[config.mk]
export PLATFORM = asap7
export DESIGN_NAME = mmio_timer_io
export DESIGN_NICKNAME = d
export VERILOG_FILES = /design/src/rtl/mmio_pkg.sv /design/src/rtl/sw_debounce.sv /design/src/rtl/mmio_timer_io.sv
export SDC_FILE = /design/constraint.sdc
export NUM_CORES = 1
export LEC_CHECK = 0
export BUFFER_PORTS_ARGS = -buffer_cell BUFx2_ASAP7_75t_R
export CAP_MARGIN = 20
export CORE_MARGIN = 1.2
export CORE_UTILIZATION = 48
export CORNER = WC
export DETAILED_ROUTE_END_ITERATION = 8
export HOLD_SLACK_MARGIN = 3.0
export PLACE_DENSITY = 0.95
export SETUP_SLACK_MARGIN = 20.0
export SYNTH_ARGS = -nofsm -noshare
export SYNTH_HDL_FRONTEND = slang
export SYNTH_SLANG_ARGS = --single-unit
[constraint.sdc]
# times in ps, capacitances in fF
create_clock -name clock -period 750 [get_ports clock]
set_clock_uncertainty 15 [all_clocks]
set_input_delay 150 -clock clock [delete_from_list [all_inputs] [get_ports clock]]
set_output_delay 150 -clock clock [all_outputs]
set_load 5 [all_outputs]
[src/rtl/mmio_pkg.sv]
// Shared constants for the MMIO switch/display/timer peripheral:
// register offsets, default window base, TSTAT bit index and the
// offset-to-register decode helper.
package mmio_pkg;

    localparam logic [15:0] DEF_BASE_ADDR = 16'hFFF0;

    localparam logic [2:0] OFS_DISP  = 3'd0;
    localparam logic [2:0] OFS_SW    = 3'd2;
    localparam logic [2:0] OFS_TLOAD = 3'd4;
    localparam logic [2:0] OFS_TSTAT = 3'd6;

    localparam int unsigned TSTAT_EXP_BIT = 0;

    typedef enum logic [1:0] {
        REG_DISP  = 2'd0,
        REG_SW    = 2'd1,
        REG_TLOAD = 2'd2,
        REG_TSTAT = 2'd3
    } reg_sel_e;

    // Byte offset within the window to register; bit 0 is a don't-care.
    function automatic reg_sel_e decode_reg(input logic [2:0] ofs);
        reg_sel_e r;
        case (ofs & 3'b110)
            OFS_DISP:  r = REG_DISP;
            OFS_SW:    r = REG_SW;
            OFS_TLOAD: r = REG_TLOAD;
            OFS_TSTAT: r = REG_TSTAT;
            default:   r = REG_DISP;
        endcase
        return r;
    endfunction

endpackage

[src/rtl/sw_debounce.sv]
// One-bit switch conditioner: 2-flop synchronizer followed by a
// debounce counter. The debounced output flips only after
// DEBOUNCE_CYCLES consecutive synchronized samples differ from it.
module sw_debounce #(
    parameter int unsigned DEBOUNCE_CYCLES = 4
) (
    input  logic clock,
    input  logic reset,
    input  logic sw_raw,
    output logic sw_db
);

    localparam int unsigned CNT_W = (DEBOUNCE_CYCLES > 1) ? $clog2(DEBOUNCE_CYCLES) : 1;
    localparam logic [CNT_W-1:0] CNT_LAST = CNT_W'(DEBOUNCE_CYCLES - 1);

    logic             sync1_q, sync1_d;
    logic             sync2_q, sync2_d;
    logic [CNT_W-1:0] cnt_q,   cnt_d;
    logic             db_q,    db_d;

    // Synchronizer shift and debounce counting; any agreement restarts the count.
    always_comb begin
        sync1_d = sw_raw;
        sync2_d = sync1_q;
        cnt_d   = '0;
        db_d    = db_q;
        if (sync2_q != db_q) begin
            if (cnt_q == CNT_LAST) begin
                db_d = sync2_q;
            end else begin
                cnt_d = cnt_q + CNT_W'(1);
            end
        end
    end

    // State registers with synchronous reset.
    always_ff @(posedge clock) begin
        if (reset) begin
            sync1_q <= 1'b0;
            sync2_q <= 1'b0;
            cnt_q   <= '0;
            db_q    <= 1'b0;
        end else begin
            sync1_q <= sync1_d;
            sync2_q <= sync2_d;
            cnt_q   <= cnt_d;
            db_q    <= db_d;
        end
    end

    assign sw_db = db_q;

endmodule

[src/rtl/mmio_timer_io.sv]
// Memory-mapped I/O block: seven-segment display register, two
// debounced switches and an optional countdown timer with an
// expired flag on irq. Timer is built only when MMIO_TIMER_EN is
// defined; otherwise TLOAD/TSTAT read 0, ignore writes, irq is 0.
module mmio_timer_io
    import mmio_pkg::*;
#(
    parameter logic [15:0] BASE_ADDR       = DEF_BASE_ADDR,
    parameter int unsigned DEBOUNCE_CYCLES = 4
) (
    input  logic        clock,
    input  logic        reset,
    input  logic [15:0] draddr,
    input  logic [15:0] dwdata,
    input  logic        dwrite,
    input  logic        dread,
    output logic [15:0] drdata,
    output logic        sel,
    input  logic        io_sw0,
    input  logic        io_sw1,
    output logic [6:0]  io_display,
    output logic        irq
);

    logic       wr_en;
    reg_sel_e   rsel;
    logic [6:0] disp_q, disp_d;
    logic       sw0_db, sw1_db;
    logic [15:0] count_rd;
    logic        expired_rd;
    logic [15:0] tstat_rd;

    assign sel   = (draddr[15:3] == BASE_ADDR[15:3]);
    assign wr_en = dwrite && sel;
    assign rsel  = decode_reg(draddr[2:0]);

    sw_debounce #(.DEBOUNCE_CYCLES(DEBOUNCE_CYCLES)) u_sw0 (
        .clock  (clock),
        .reset  (reset),
        .sw_raw (io_sw0),
        .sw_db  (sw0_db)
    );

    sw_debounce #(.DEBOUNCE_CYCLES(DEBOUNCE_CYCLES)) u_sw1 (
        .clock  (clock),
        .reset  (reset),
        .sw_raw (io_sw1),
        .sw_db  (sw1_db)
    );

    // Display register next value.
    always_comb begin
        disp_d = disp_q;
        if (wr_en && rsel == REG_DISP) begin
            disp_d = dwdata[6:0];
        end
    end

    // Display register.
    always_ff @(posedge clock) begin
        if (reset) begin
            disp_q <= '0;
        end else begin
            disp_q <= disp_d;
        end
    end

`ifdef MMIO_TIMER_EN
    logic [15:0] count_q, count_d;
    logic        expired_q, expired_d;
    logic        load, clr;

    // Countdown: a load overrides the decrement; expiry beats a clear.
    always_comb begin
        load      = wr_en && rsel == REG_TLOAD;
        clr       = wr_en && rsel == REG_TSTAT && dwdata[TSTAT_EXP_BIT];
        count_d   = count_q;
        expired_d = expired_q;
        if (load) begin
            count_d = dwdata;
        end else if (count_q != '0) begin
            count_d = count_q - 16'd1;
        end
        if (clr) begin
            expired_d = 1'b0;
        end
        if (!load && count_q == 16'd1) begin
            expired_d = 1'b1;
        end
    end

    // Timer registers.
    always_ff @(posedge clock) begin
        if (reset) begin
            count_q   <= '0;
            expired_q <= 1'b0;
        end else begin
            count_q   <= count_d;
            expired_q <= expired_d;
        end
    end

    assign count_rd   = count_q;
    assign expired_rd = expired_q;
`else
    logic unused_wdata;

    assign unused_wdata = ^dwdata[15:7];
    assign count_rd     = '0;
    assign expired_rd   = 1'b0;
`endif

    // TSTAT read image.
    always_comb begin
        tstat_rd                = '0;
        tstat_rd[TSTAT_EXP_BIT] = expired_rd;
    end

    // Combinational read mux; zero unless a selected read.
    always_comb begin
        drdata = '0;
        if (dread && sel) begin
            case (rsel)
                REG_DISP:  drdata = {9'b0, disp_q};
                REG_SW:    drdata = {14'b0, sw1_db, sw0_db};
                REG_TLOAD: drdata = count_rd;
                REG_TSTAT: drdata = tstat_rd;
                default:   drdata = '0;
            endcase
        end
    end

    assign io_display = disp_q;
    assign irq        = expired_rd;

endmodule

# Word-level counts from Yosys, hierarchy flattened
# Index checks and enable logic that the tools add are counted.
# W data, S select, Z words.
[totals]
reg_bits = 17
input_bits = 38
out_inout_bits = 25
wordCells = 36
[op_classes]
n_addsub = 2
n_eq_ne = 11
mux = 3
n_bitwise = 2
reduce_logical = 9
[ops]
columns = ["cell", "count"]
rows = [
  ["$pmux W16 S3", 1],
  ["$mux W16", 1],
  ["$eq A13 B13 Y1 const B", 1],
  ["$eq A2 B2 Y1 const B", 6],
  ["$pmux W2 S3", 1],
  ["$reduce_or A3 Y1", 2],
  ["$add A2 B1 Y2 const B", 2],
  ["$eq A2 B1 Y1 const B", 2],
  ["$reduce_and A2 Y1", 2],
  ["$logic_and A1 B1 Y1", 3],
  ["$logic_not A2 Y1", 1],
  ["$ne A1 B1 Y1", 2],
  ["$not A1 Y1", 2],
  ["$reduce_or A2 Y1", 1],
]

# Logic depth before layout (Yosys ltp)
# Gate-level depths: netlist of run 1.
[logic_depth]
ltp_word = 6
mapped_depth = 5
depth_no_buf = 4

# Hierarchy
# From an unflattened synthesis of run 1, not the netlist that was laid out.
[hier_totals]
hier_cells = 116
area_unflattened_um2 = 14.974
[modules_own_cells]
columns = ["module", "n_inst", "cells_each", "area_per_inst_um2", "seq_area_each_um2"]
rows = [
  ["mmio_timer_io", 1, 84, 9.696, 2.041],
  ["sw_debounce", 2, 16, 2.639, 1.458],
]

# Least setup slack after synthesis of run 1
# No wires, ideal clock.
[synth_timing]
path_type = "input port to output port"
from = "input port draddr[4]"
to = "output port drdata[2]"
arrival_time_ps = 400.7
required_time_ps = 585.0
setup_slack_ps = 184.3
cell_stages = 5
n_path_buf = 1
cell_sequence = "AND4x1 NAND2x2 OR5x1 BUFx2 NOR2x1"
[synth_between]
elab_chain_len = 3
[synth_lines]
columns = ["item", "line_no", "rtl"]
rows = [
  ["from (decl)", "mmio_timer_io.sv:13", "input logic [15:0] draddr,"],
  ["$eq A13 B13 Y1", "mmio_timer_io.sv:33", "assign sel = (draddr[15:3] == BASE_ADDR[15:3]);"],
  ["$logic_and A1 B1 Y1", "mmio_timer_io.sv:122", "if (dread && sel) begin"],
  ["$mux W16", "mmio_timer_io.sv:122", ""],
  ["to (decl)", "mmio_timer_io.sv:17", "output logic [15:0] drdata,"],
]
# No other way between the ends.

# Worst setup path in the final report of run 1
[layout_timing]
from = "input port draddr[4]"
to = "output port drdata[3]"
# The elaborated chain is that of the path after synthesis.

==> impl_metrics.yaml, run 1 <==
yosys:
  synthCells: 115
  ys_ff_latch: 17
  synth_cell_types: 20
  synth_common_cells: "17 x DFFHQNx1, 15 x INVx1, 13 x BUFx2"
  avgSynthCellArea_sq_um: 0.122
  synthArstFlopShare_pct: 0
  synth-main-ff-cell: "DFFHQNx1"
  yosysMostFrequentCell: "DFFHQNx1"
  synth_top_area_share_pct: 35.3
  synthesis.area_sq_um: 14.0
  ys.warnings.count: 1
  synth_area_leaders: "DFFHQNx1 35%, NOR2x1 7.5%, OA211x2 7.5%, OR5x1 7.5%, BUFx6f 7.3%"
  yosysTopAreaCell: "DFFHQNx1"
  ys_seq_area_share_pct: 35.3
floorplan:
  io_pins: 63
  row_count: 19
  coreArea_sq_um: 27.4
  start_util_pct: 51.1
  die_w_um: 7.81
  die-area_sq_um: 60.9
  die_y_um: 7.81
min_path:
  hold_path.class: "flop to flop"
  hp-start: "u_sw1.sync1_q"
  hold_depth: 1
  min_to: "u_sw1.sync2_q"
detailed_routing:
  wl_m3_um: 118
  drt_drc_violations_left: 0
  ant_nets: 0
  totalWireLength_um: 272
  first_iter_violations: 42
  dr_wl_m4_um: 45
  wire_per_inst_um: 1.45
  routed-via-count: 1046
  avgViaCountPerCell: 5.59
  first_pass_iters: 3
  routedLengthm2_um: 81
critical_path:
  ff2ff_setup_slack_ps: 521
  cp_max_fo: 10
  crit_path_end_kind: "primary output"
  ff2ff_path_depth: 2
  r2r-end: "u_sw0.cnt_q[1]"
  startpoint_type: "primary input"
  cp.required_ps: 585
  arrival_ps: 444
  path_class: "primary input to primary output"
  worstReg2RegStart: "u_sw0.cnt_q[0]"
sta:
  worst_pin_slew_ps: 88.2
  relSlewSlack_pct: 72.4
  hold_viol: 0
  fmax_ghz: 1.64
  grt_setup_unrepaired: "no"
  fin_crit_ps: 609
  tns_ps: 0
  final-max-slew-violation-count: 0
  finalSetupViolCount: 0
  fin_crit_sh_pct: 81.3
final_layout:
  syn2layout_area_growth_pct: 20.0
  fin_cells: 187
  design_area_sq_um: 16.8
  layout.nets: 188
  diodes: 0
  drive_gt1_share_pct: 44.3
clock_network:
  cts_tree: "built"
  cts_root_buffer: "BUFx2"
  htree_levels: 1
  cts_made_buffers: 3
  cts_hold_buf: 0
  cts.sinks: 17
  post_cts_resized: 0
  clk_pin_slew_worst_paths_ps: 44
  clock_latency_ps: 64
  postCtsSetupBuffers: 0
  clockBufferDepth: 2
placement:
  place_inst: 183
  port_buffers: 42
  gp_congestion: 0.480
  dpl_cell_area_sq_um: 16.5
  hpwl_um: 238
grt:
  grtUsageTotal_pct: 5.57
  grt_pass1_wl_um: 433
  grt_pass1_vias: 1082
  grt_max_degree: 16
  overflow: 0
run_status:
  status: "completed"
power:
  power_uw: 37.7
  p_leak_nw: 198
  cellPowerDensity_nw_per_um2: 2240
  vdd_drop_max_uv: 1600
job:
  cap_viol_max_count: 0
-- worst max-delay path, cell delays in order --
cell and delay [ps]:
BUFx2 19, AND4x1 59, NAND2x2 34, OR5x1 108
NOR2x1 24, BUFx2 46
-- worst max path at each step --
stage / endpoint / from / cells past startpoint
after floorplan: drdata[2] / draddr[4] / 5
after global placement: drdata[2] / draddr[4] / 6
after detailed placement: drdata[3] / draddr[4] / 6
after CTS: drdata[3] / draddr[4] / 6
after global routing: drdata[3] / draddr[4] / 6
final: drdata[3] / draddr[4] / 6
-- logic make-up after synthesis --
logic type,count (synthesis),share of synthesized area [%]
AOI/OAI and AO/OA,11,8.73
xor gates and xnor gates,4,4.57
buffers and inverters,37,19.8
DFF,17,35.3
other,1,0.312
and+or+nand+nor,45,31.3
-- cell type report --
cell class                 count  area [sq um]
clock buffer                   4         0.292
fill                         163          10.6
inverter                      16         0.714
multi-input combinational     60          6.25
sequential                    17          4.96
tap                           38          1.11
tie                           10         0.437
timing repair buffer          42          3.06
-- sequential cells by signal, indices dropped and copies added, names as in the netlist --
name / flops
u_sw1.sync1_q: 1
u_sw1.cnt_q: 2
u_sw0.cnt_q: 2
u_sw0.sync1_q: 1
u_sw0.sync2_q: 1
u_sw1.sw_db: 1
io_display: 7
u_sw0.sw_db: 1
u_sw1.sync2_q: 1
-- power by group --
group	internal (mW)	total [mW]	leakage, nW	switching [mW]
Combinational	0.00225	0.00566	150	0.00326
Clock	0.00422	0.0105	3.77	0.00627
Sequential	0.0212	0.0215	43.9	0.000214
-- metrics by stage --
stage,setup slack [ps],hold WS (ps),util [%]
final,141,55.5,61.4
after floorplan,184,55.2,-
after CTS,138,55.7,61.4
after global routing,130,58.1,61.4
after global placement,144,56.0,60.3
after detailed placement,138,56.2,60.3
-- routing by layer --
metal  up-vias  track usage, %  part of all wire [%]
M6           0               0                     0
M2         513            8.82                    30
M4          23            4.13                    17
M5           0            2.90                   9.6
M7           -               0                     0
M1         428               -                     -
M3          82            11.6                    43
-- placed cells by master (no fill, tap or decap) --
cell	count
NAND2x1	5
OA211x2	9
NOR2x1	12
XOR2x2	4
INVx1	15
OR3x1	2
AO21x1	2
INVx2	1
AND2x2	5
OR5x1	9
AND3x1	7
AND5x1	1
TIELOx1	10
AND4x1	2
DFFHQNx1	17
NAND2x2	1
NOR3x1	1
BUFx2	46
No activity file was read; power rests on OpenSTA's default activity.
==> inputs of run 2 (changes only) <==
--- a/config.mk
+++ b/config.mk
@@ -8,11 +8,11 @@
 export BUFFER_PORTS_ARGS = -buffer_cell BUFx2_ASAP7_75t_R
 export CAP_MARGIN = 20
 export CORE_MARGIN = 1.2
-export CORE_UTILIZATION = 48
+export CORE_UTILIZATION = 41
 export CORNER = WC
 export DETAILED_ROUTE_END_ITERATION = 8
 export HOLD_SLACK_MARGIN = 3.0
-export PLACE_DENSITY = 0.95
+export PLACE_DENSITY = 0.87
 export SETUP_SLACK_MARGIN = 20.0
 export SYNTH_ARGS = -nofsm -noshare
 export SYNTH_HDL_FRONTEND = slang
==> constraint.sdc (replaced) <==
# times in ps, capacitances in fF
create_clock -name clock -period 527 [get_ports clock]
set_clock_uncertainty 15 [all_clocks]
set_input_delay 105.4 -clock clock [delete_from_list [all_inputs] [get_ports clock]]
set_output_delay 105.4 -clock clock [all_outputs]
set_load 5 [all_outputs]
==> impl_metrics.yaml, run 2 (synthesis results as in run 1) <==
grt:
  grtUsagem4_pct: 1.65
  grt_pass1_vias: 1095
  grt_use_m2_pct: 8.71
  grt_max_degree: 16
  gr-usage-m3_pct: 9.53
  overflow: 0
  busiest_layer: "M3"
  grt_pass1_wl_um: 432
  grtUsageTotal_pct: 4.98
clock_network:
  cts_tree: "built"
  postCtsSetupBuffers: 0
  cts_made_buffers: 3
  clk_pin_slew_worst_paths_ps: 44
  clock_latency_ps: 64
  cts_hold_buf: 0
  htree_levels: 1
  cts.sinks: 17
  post_cts_resized: 0
  clockBufferDepth: 2
  cts_root_buffer: "BUFx2"
floorplan:
  die-area_sq_um: 68.0
  coreArea_sq_um: 32.8
  die_w_um: 8.25
  start_util_pct: 42.8
  die_y_um: 8.25
  io_pins: 63
  row_count: 21
detailed_routing:
  totalWireLength_um: 272
  first_pass_iters: 2
  avgViaCountPerCell: 5.49
  ant_nets: 0
  first_iter_violations: 20
  drt_drc_violations_left: 0
  routed-via-count: 1054
  wire_per_inst_um: 1.42
sta:
  grt_setup_unrepaired: "no"
  final-max-slew-violation-count: 0
  tns_ps: 0
  hold_viol: 0
  worst_pin_slew_ps: 76.5
  fin_crit_ps: 498
  fin_crit_sh_pct: 94.5
  relSlewSlack_pct: 76.1
  fmax_ghz: 2.01
  finalSetupViolCount: 0
final_layout:
  diodes: 0
  largest_reg_flops: 7
  final_common_cell: "BUFx2"
  drive_gt1_share_pct: 45.3
  layout.nets: 189
  syn2layout_area_growth_pct: 21.4
  final_cell_mix: "47 x BUFx2, 17 x DFFHQNx1, 15 x INVx1"
  fin_cells: 192
critical_path:
  cp.required_ps: 407
  arrival_ps: 378
  path_class: "primary input to primary output"
  crit_path_end_kind: "primary output"
  startpoint_type: "primary input"
  cp_max_fo: 5
power:
  p_leak_nw: 200
  cellPowerDensity_nw_per_um2: 3140
  power_uw: 53.4
  vdd_drop_max_uv: 2290
placement:
  hpwl_um: 241
  port_buffers: 42
  place_inst: 188
  gp_congestion: 0.477
job:
  cap_viol_max_count: 0
run_status:
  status: "completed"
min_path:
  hold_path.class: "primary input to flop"
-- run 2: changes by cell type in the layout (fill, tap and decap cells not counted) --
| cell | change |
|---|---|
| OR5x1 | -1 |
| BUFx2 | +1 |
| OR5x2 | +1 |
-- run 2: routing by layer --
metal  part of all wire (%)  wire length [um]  up-vias
M1                        -                 -      430
M2                       33                89      515
M3                       42               115       74
M4                      8.5                23       35
M5                       16                44        0
M6                        0                 0        0
M7                        0                 0        -
-- run 2: final cells by class --
type	instances	area (sq um)
tie cells	10	0.437
well taps	42	1.22
fillers	171	15.7
multi-input cells	60	6.27
clock buffers	4	0.292
inverters	16	0.714
repair buffers	43	3.13
flip-flops and latches	17	4.96
-- run 2: final timing paths --
check / depth (start not counted) / startpoint / end / slack (ps)
worst min register to register: 1 / u_sw1.sync1_q / u_sw1.sync2_q / 56
worst max register to register: 2 / u_sw1.cnt_q[0] / u_sw1.cnt_q[1] / 299
worst min-delay path: 2 / reset / u_sw1.sync2_q / 38
worst max-delay path: 6 / draddr[4] / drdata[4] / 29
-- run 2: stage by stage --
step	cell area [sq um]	hold WS, ps	util (%)	setup WS (ps)
after floorplan	14.4	55.2	-	50.5
after global placement	16.7	56.2	51.0	30.4
after detailed placement	16.7	56.2	51.0	23.8
after CTS	17.0	37.9	51.9	23.9
after global routing	17.0	34.7	52.0	20.3
final	17.0	38.5	52.0	29.1
-- run 2: power by group --
group / internal (mW) / total [mW] / leakage [nW] / switching (mW)
combinational: 0.00322 / 0.00806 / 152 / 0.00469
clock: 0.00600 / 0.0148 / 3.77 / 0.00876
sequential: 0.0302 / 0.0306 / 43.9 / 0.000307
total: 0.0395 / 0.0534 / 200 / 0.0138
-- run 2: worst max-delay path: stages --
cell and delay [ps]:
BUFx2 20, AND4x1 60, NAND2x2 18, OR5x2 106, NOR2x1 21, BUFx2 45
==> inputs of run 3 (changes only) <==
--- a/config.mk
+++ b/config.mk
@@ -8,11 +8,11 @@
 export BUFFER_PORTS_ARGS = -buffer_cell BUFx2_ASAP7_75t_R
 export CAP_MARGIN = 20
 export CORE_MARGIN = 1.2
-export CORE_UTILIZATION = 41
+export CORE_UTILIZATION = 30
 export CORNER = WC
 export DETAILED_ROUTE_END_ITERATION = 8
 export HOLD_SLACK_MARGIN = 3.0
-export PLACE_DENSITY = 0.87
+export PLACE_DENSITY = 0.7
 export SETUP_SLACK_MARGIN = 20.0
 export SYNTH_ARGS = -nofsm -noshare
 export SYNTH_HDL_FRONTEND = slang
==> impl_metrics.yaml, run 3 (synthesis results as in run 1) <==
clock_network:
  postCtsSetupBuffers: 0
  cts_root_buffer: "BUFx2"
  htree_levels: 1
  clk_pin_slew_worst_paths_ps: 42
  post_cts_resized: 0
  cts_hold_buf: 0
  cts_tree: "built"
  clock_latency_ps: 63
  clockBufferDepth: 2
  cts.sinks: 17
  cts_made_buffers: 3
final_layout:
  syn2layout_area_growth_pct: 22.7
  num-fill-cells: 233
  final_cell_mix: "47 x BUFx2, 17 x DFFHQNx1, 15 x INVx1"
  diodes: 0
  multiInputGateArea_sq_um: 6.27
  layout.nets: 189
  largest_reg_flops: 7
  final_common_cell: "BUFx2"
  register_area_sq_um: 4.96
  drive_gt1_share_pct: 45.3
placement:
  hpwl_um: 238
  port_buffers: 42
  gp_congestion: 0.489
sta:
  fmax_ghz: 2.02
  tns_ps: 0
  fin_crit_sh_pct: 94.1
  grt_setup_unrepaired: "no"
  timing.hold.ws_ps: 40.6
  final-max-slew-violation-count: 0
  finalSetupViolCount: 0
  worst_pin_slew_ps: 81.8
  fin_crit_ps: 496
  relSlewSlack_pct: 74.4
  hold_viol: 0
power:
  vdd_drop_max_uv: 943
  p_leak_nw: 200
  power_uw: 53.1
  cellPowerDensity_nw_per_um2: 3080
critical_path:
  r2r-end: "u_sw0.cnt_q[1]"
  cp_max_fo: 5
  path_class: "primary input to primary output"
  ff2ff_setup_slack_ps: 299
  slowest_delay_ps: 105
  cp-startpoint: "draddr[4]"
  worstReg2RegStart: "u_sw0.cnt_q[0]"
  critical_path_depth: 6
  worst_path_most_repeated_cell: "BUFx2"
  crit_path_end_kind: "primary output"
  cp.required_ps: 407
  setup.worst_path.end: "drdata[4]"
  critPathSlowestCell: "OR5x2"
  worst-path-buf-inv: 2
  ff2ff_path_depth: 2
  crit_chain: "BUFx2 -> AND4x1 -> NAND2x2 -> OR5x2 -> NOR2x1 -> BUFx2"
  cp_top_family: "simple AND/OR/NAND/NOR gates"
  startpoint_type: "primary input"
  arrival_ps: 376
detailed_routing:
  avgViaCountPerCell: 4.97
  first_iter_violations: 7
  drt_drc_violations_left: 0
  totalWireLength_um: 268
  first_pass_iters: 3
  ant_nets: 0
  wire_per_inst_um: 1.35
  routed-via-count: 984
floorplan:
  die-area_sq_um: 85.3
  die_w_um: 9.24
  coreArea_sq_um: 43.7
  die_y_um: 9.24
  row_count: 24
  start_util_pct: 32.1
  io_pins: 63
grt:
  grtUsageTotal_pct: 3.92
  grt_pass1_wl_um: 426
  overflow: 0
  grt_pass1_vias: 1002
  grt_max_degree: 16
min_path:
  hold_path.class: "primary input to flop"
job:
  cap_viol_max_count: 0
run_status:
  status: "completed"
-- run 3: cell counts in the layout (fill, tap and decap cells not counted) --
Identical to the previous run, type by type.
-- run 3: worst register-to-register path, delay by kind of cell, from the launching register on --
| kind | cells | stage delay [ps] |
|---|---|---|
| xor+xnor | 1 | 60 |
| flops | 1 | 101 |
| simple gates | 1 | 36 |
-- run 3: layout make-up --
cell class	count	share of cell area, %
tie	10	2.54
clock buffer	4	1.69
timing repair buffer	43	18.2
tap	48	8.14
multi-input combinational	60	36.4
inverter	16	4.15
sequential	17	28.8
-- run 3: through the flow --
| step | worst slack [ps] | util, % | std cells | cell area, sq um |
|---|---|---|---|---|
| 2_1_floorplan | 50.5 | - | 124 | 14.4 |
| 3_3_place_gp | 26.8 | 38.6 | 194 | 16.9 |
| 3_5_place_dp | 26.0 | 38.6 | 194 | 16.9 |
| 4_1_cts | 26.0 | 39.3 | 198 | 17.2 |
| 5_1_grt | 20.9 | 39.3 | 198 | 17.2 |
| 6_report | 31.0 | 39.3 | 198 | 17.2 |
-- run 3: where the power goes --
part / total, mW / internal, mW / switching (mW) / leakage [nW]
Combinational: 0.00798 / 0.00322 / 0.00461 / 152
Clock: 0.0145 / 0.00600 / 0.00851 / 3.77
Sequential: 0.0306 / 0.0302 / 0.000296 / 43.9
Total: 0.0531 / 0.0394 / 0.0134 / 200
-- run 3: worst min-delay path by stage --
| stage | start | endpoint | cells after the start |
|---|---|---|---|
| after global placement | u_sw0.sync1_q | u_sw0.sync2_q | 1 |
| after detailed placement | u_sw1.sync1_q | u_sw1.sync2_q | 1 |
| after CTS | reset | u_sw1.sync2_q | 2 |
| final | reset | u_sw1.sync2_q | 2 |
| after global routing | reset | u_sw1.sync2_q | 2 |
| after floorplan | u_sw0.sync1_q | u_sw0.sync2_q | 1 |
-- run 3: metal layers --
layer | vias to the layer above | wire length [um] | global-route usage [%]
M4 | 21 | 51 | 3.68
M7 | - | 0 | 0
M6 | 0 | 0 | 0
M1 | 430 | - | -
M2 | 458 | 106 | 8.04
M3 | 75 | 89 | 5.66
M5 | 0 | 20 | 2.26
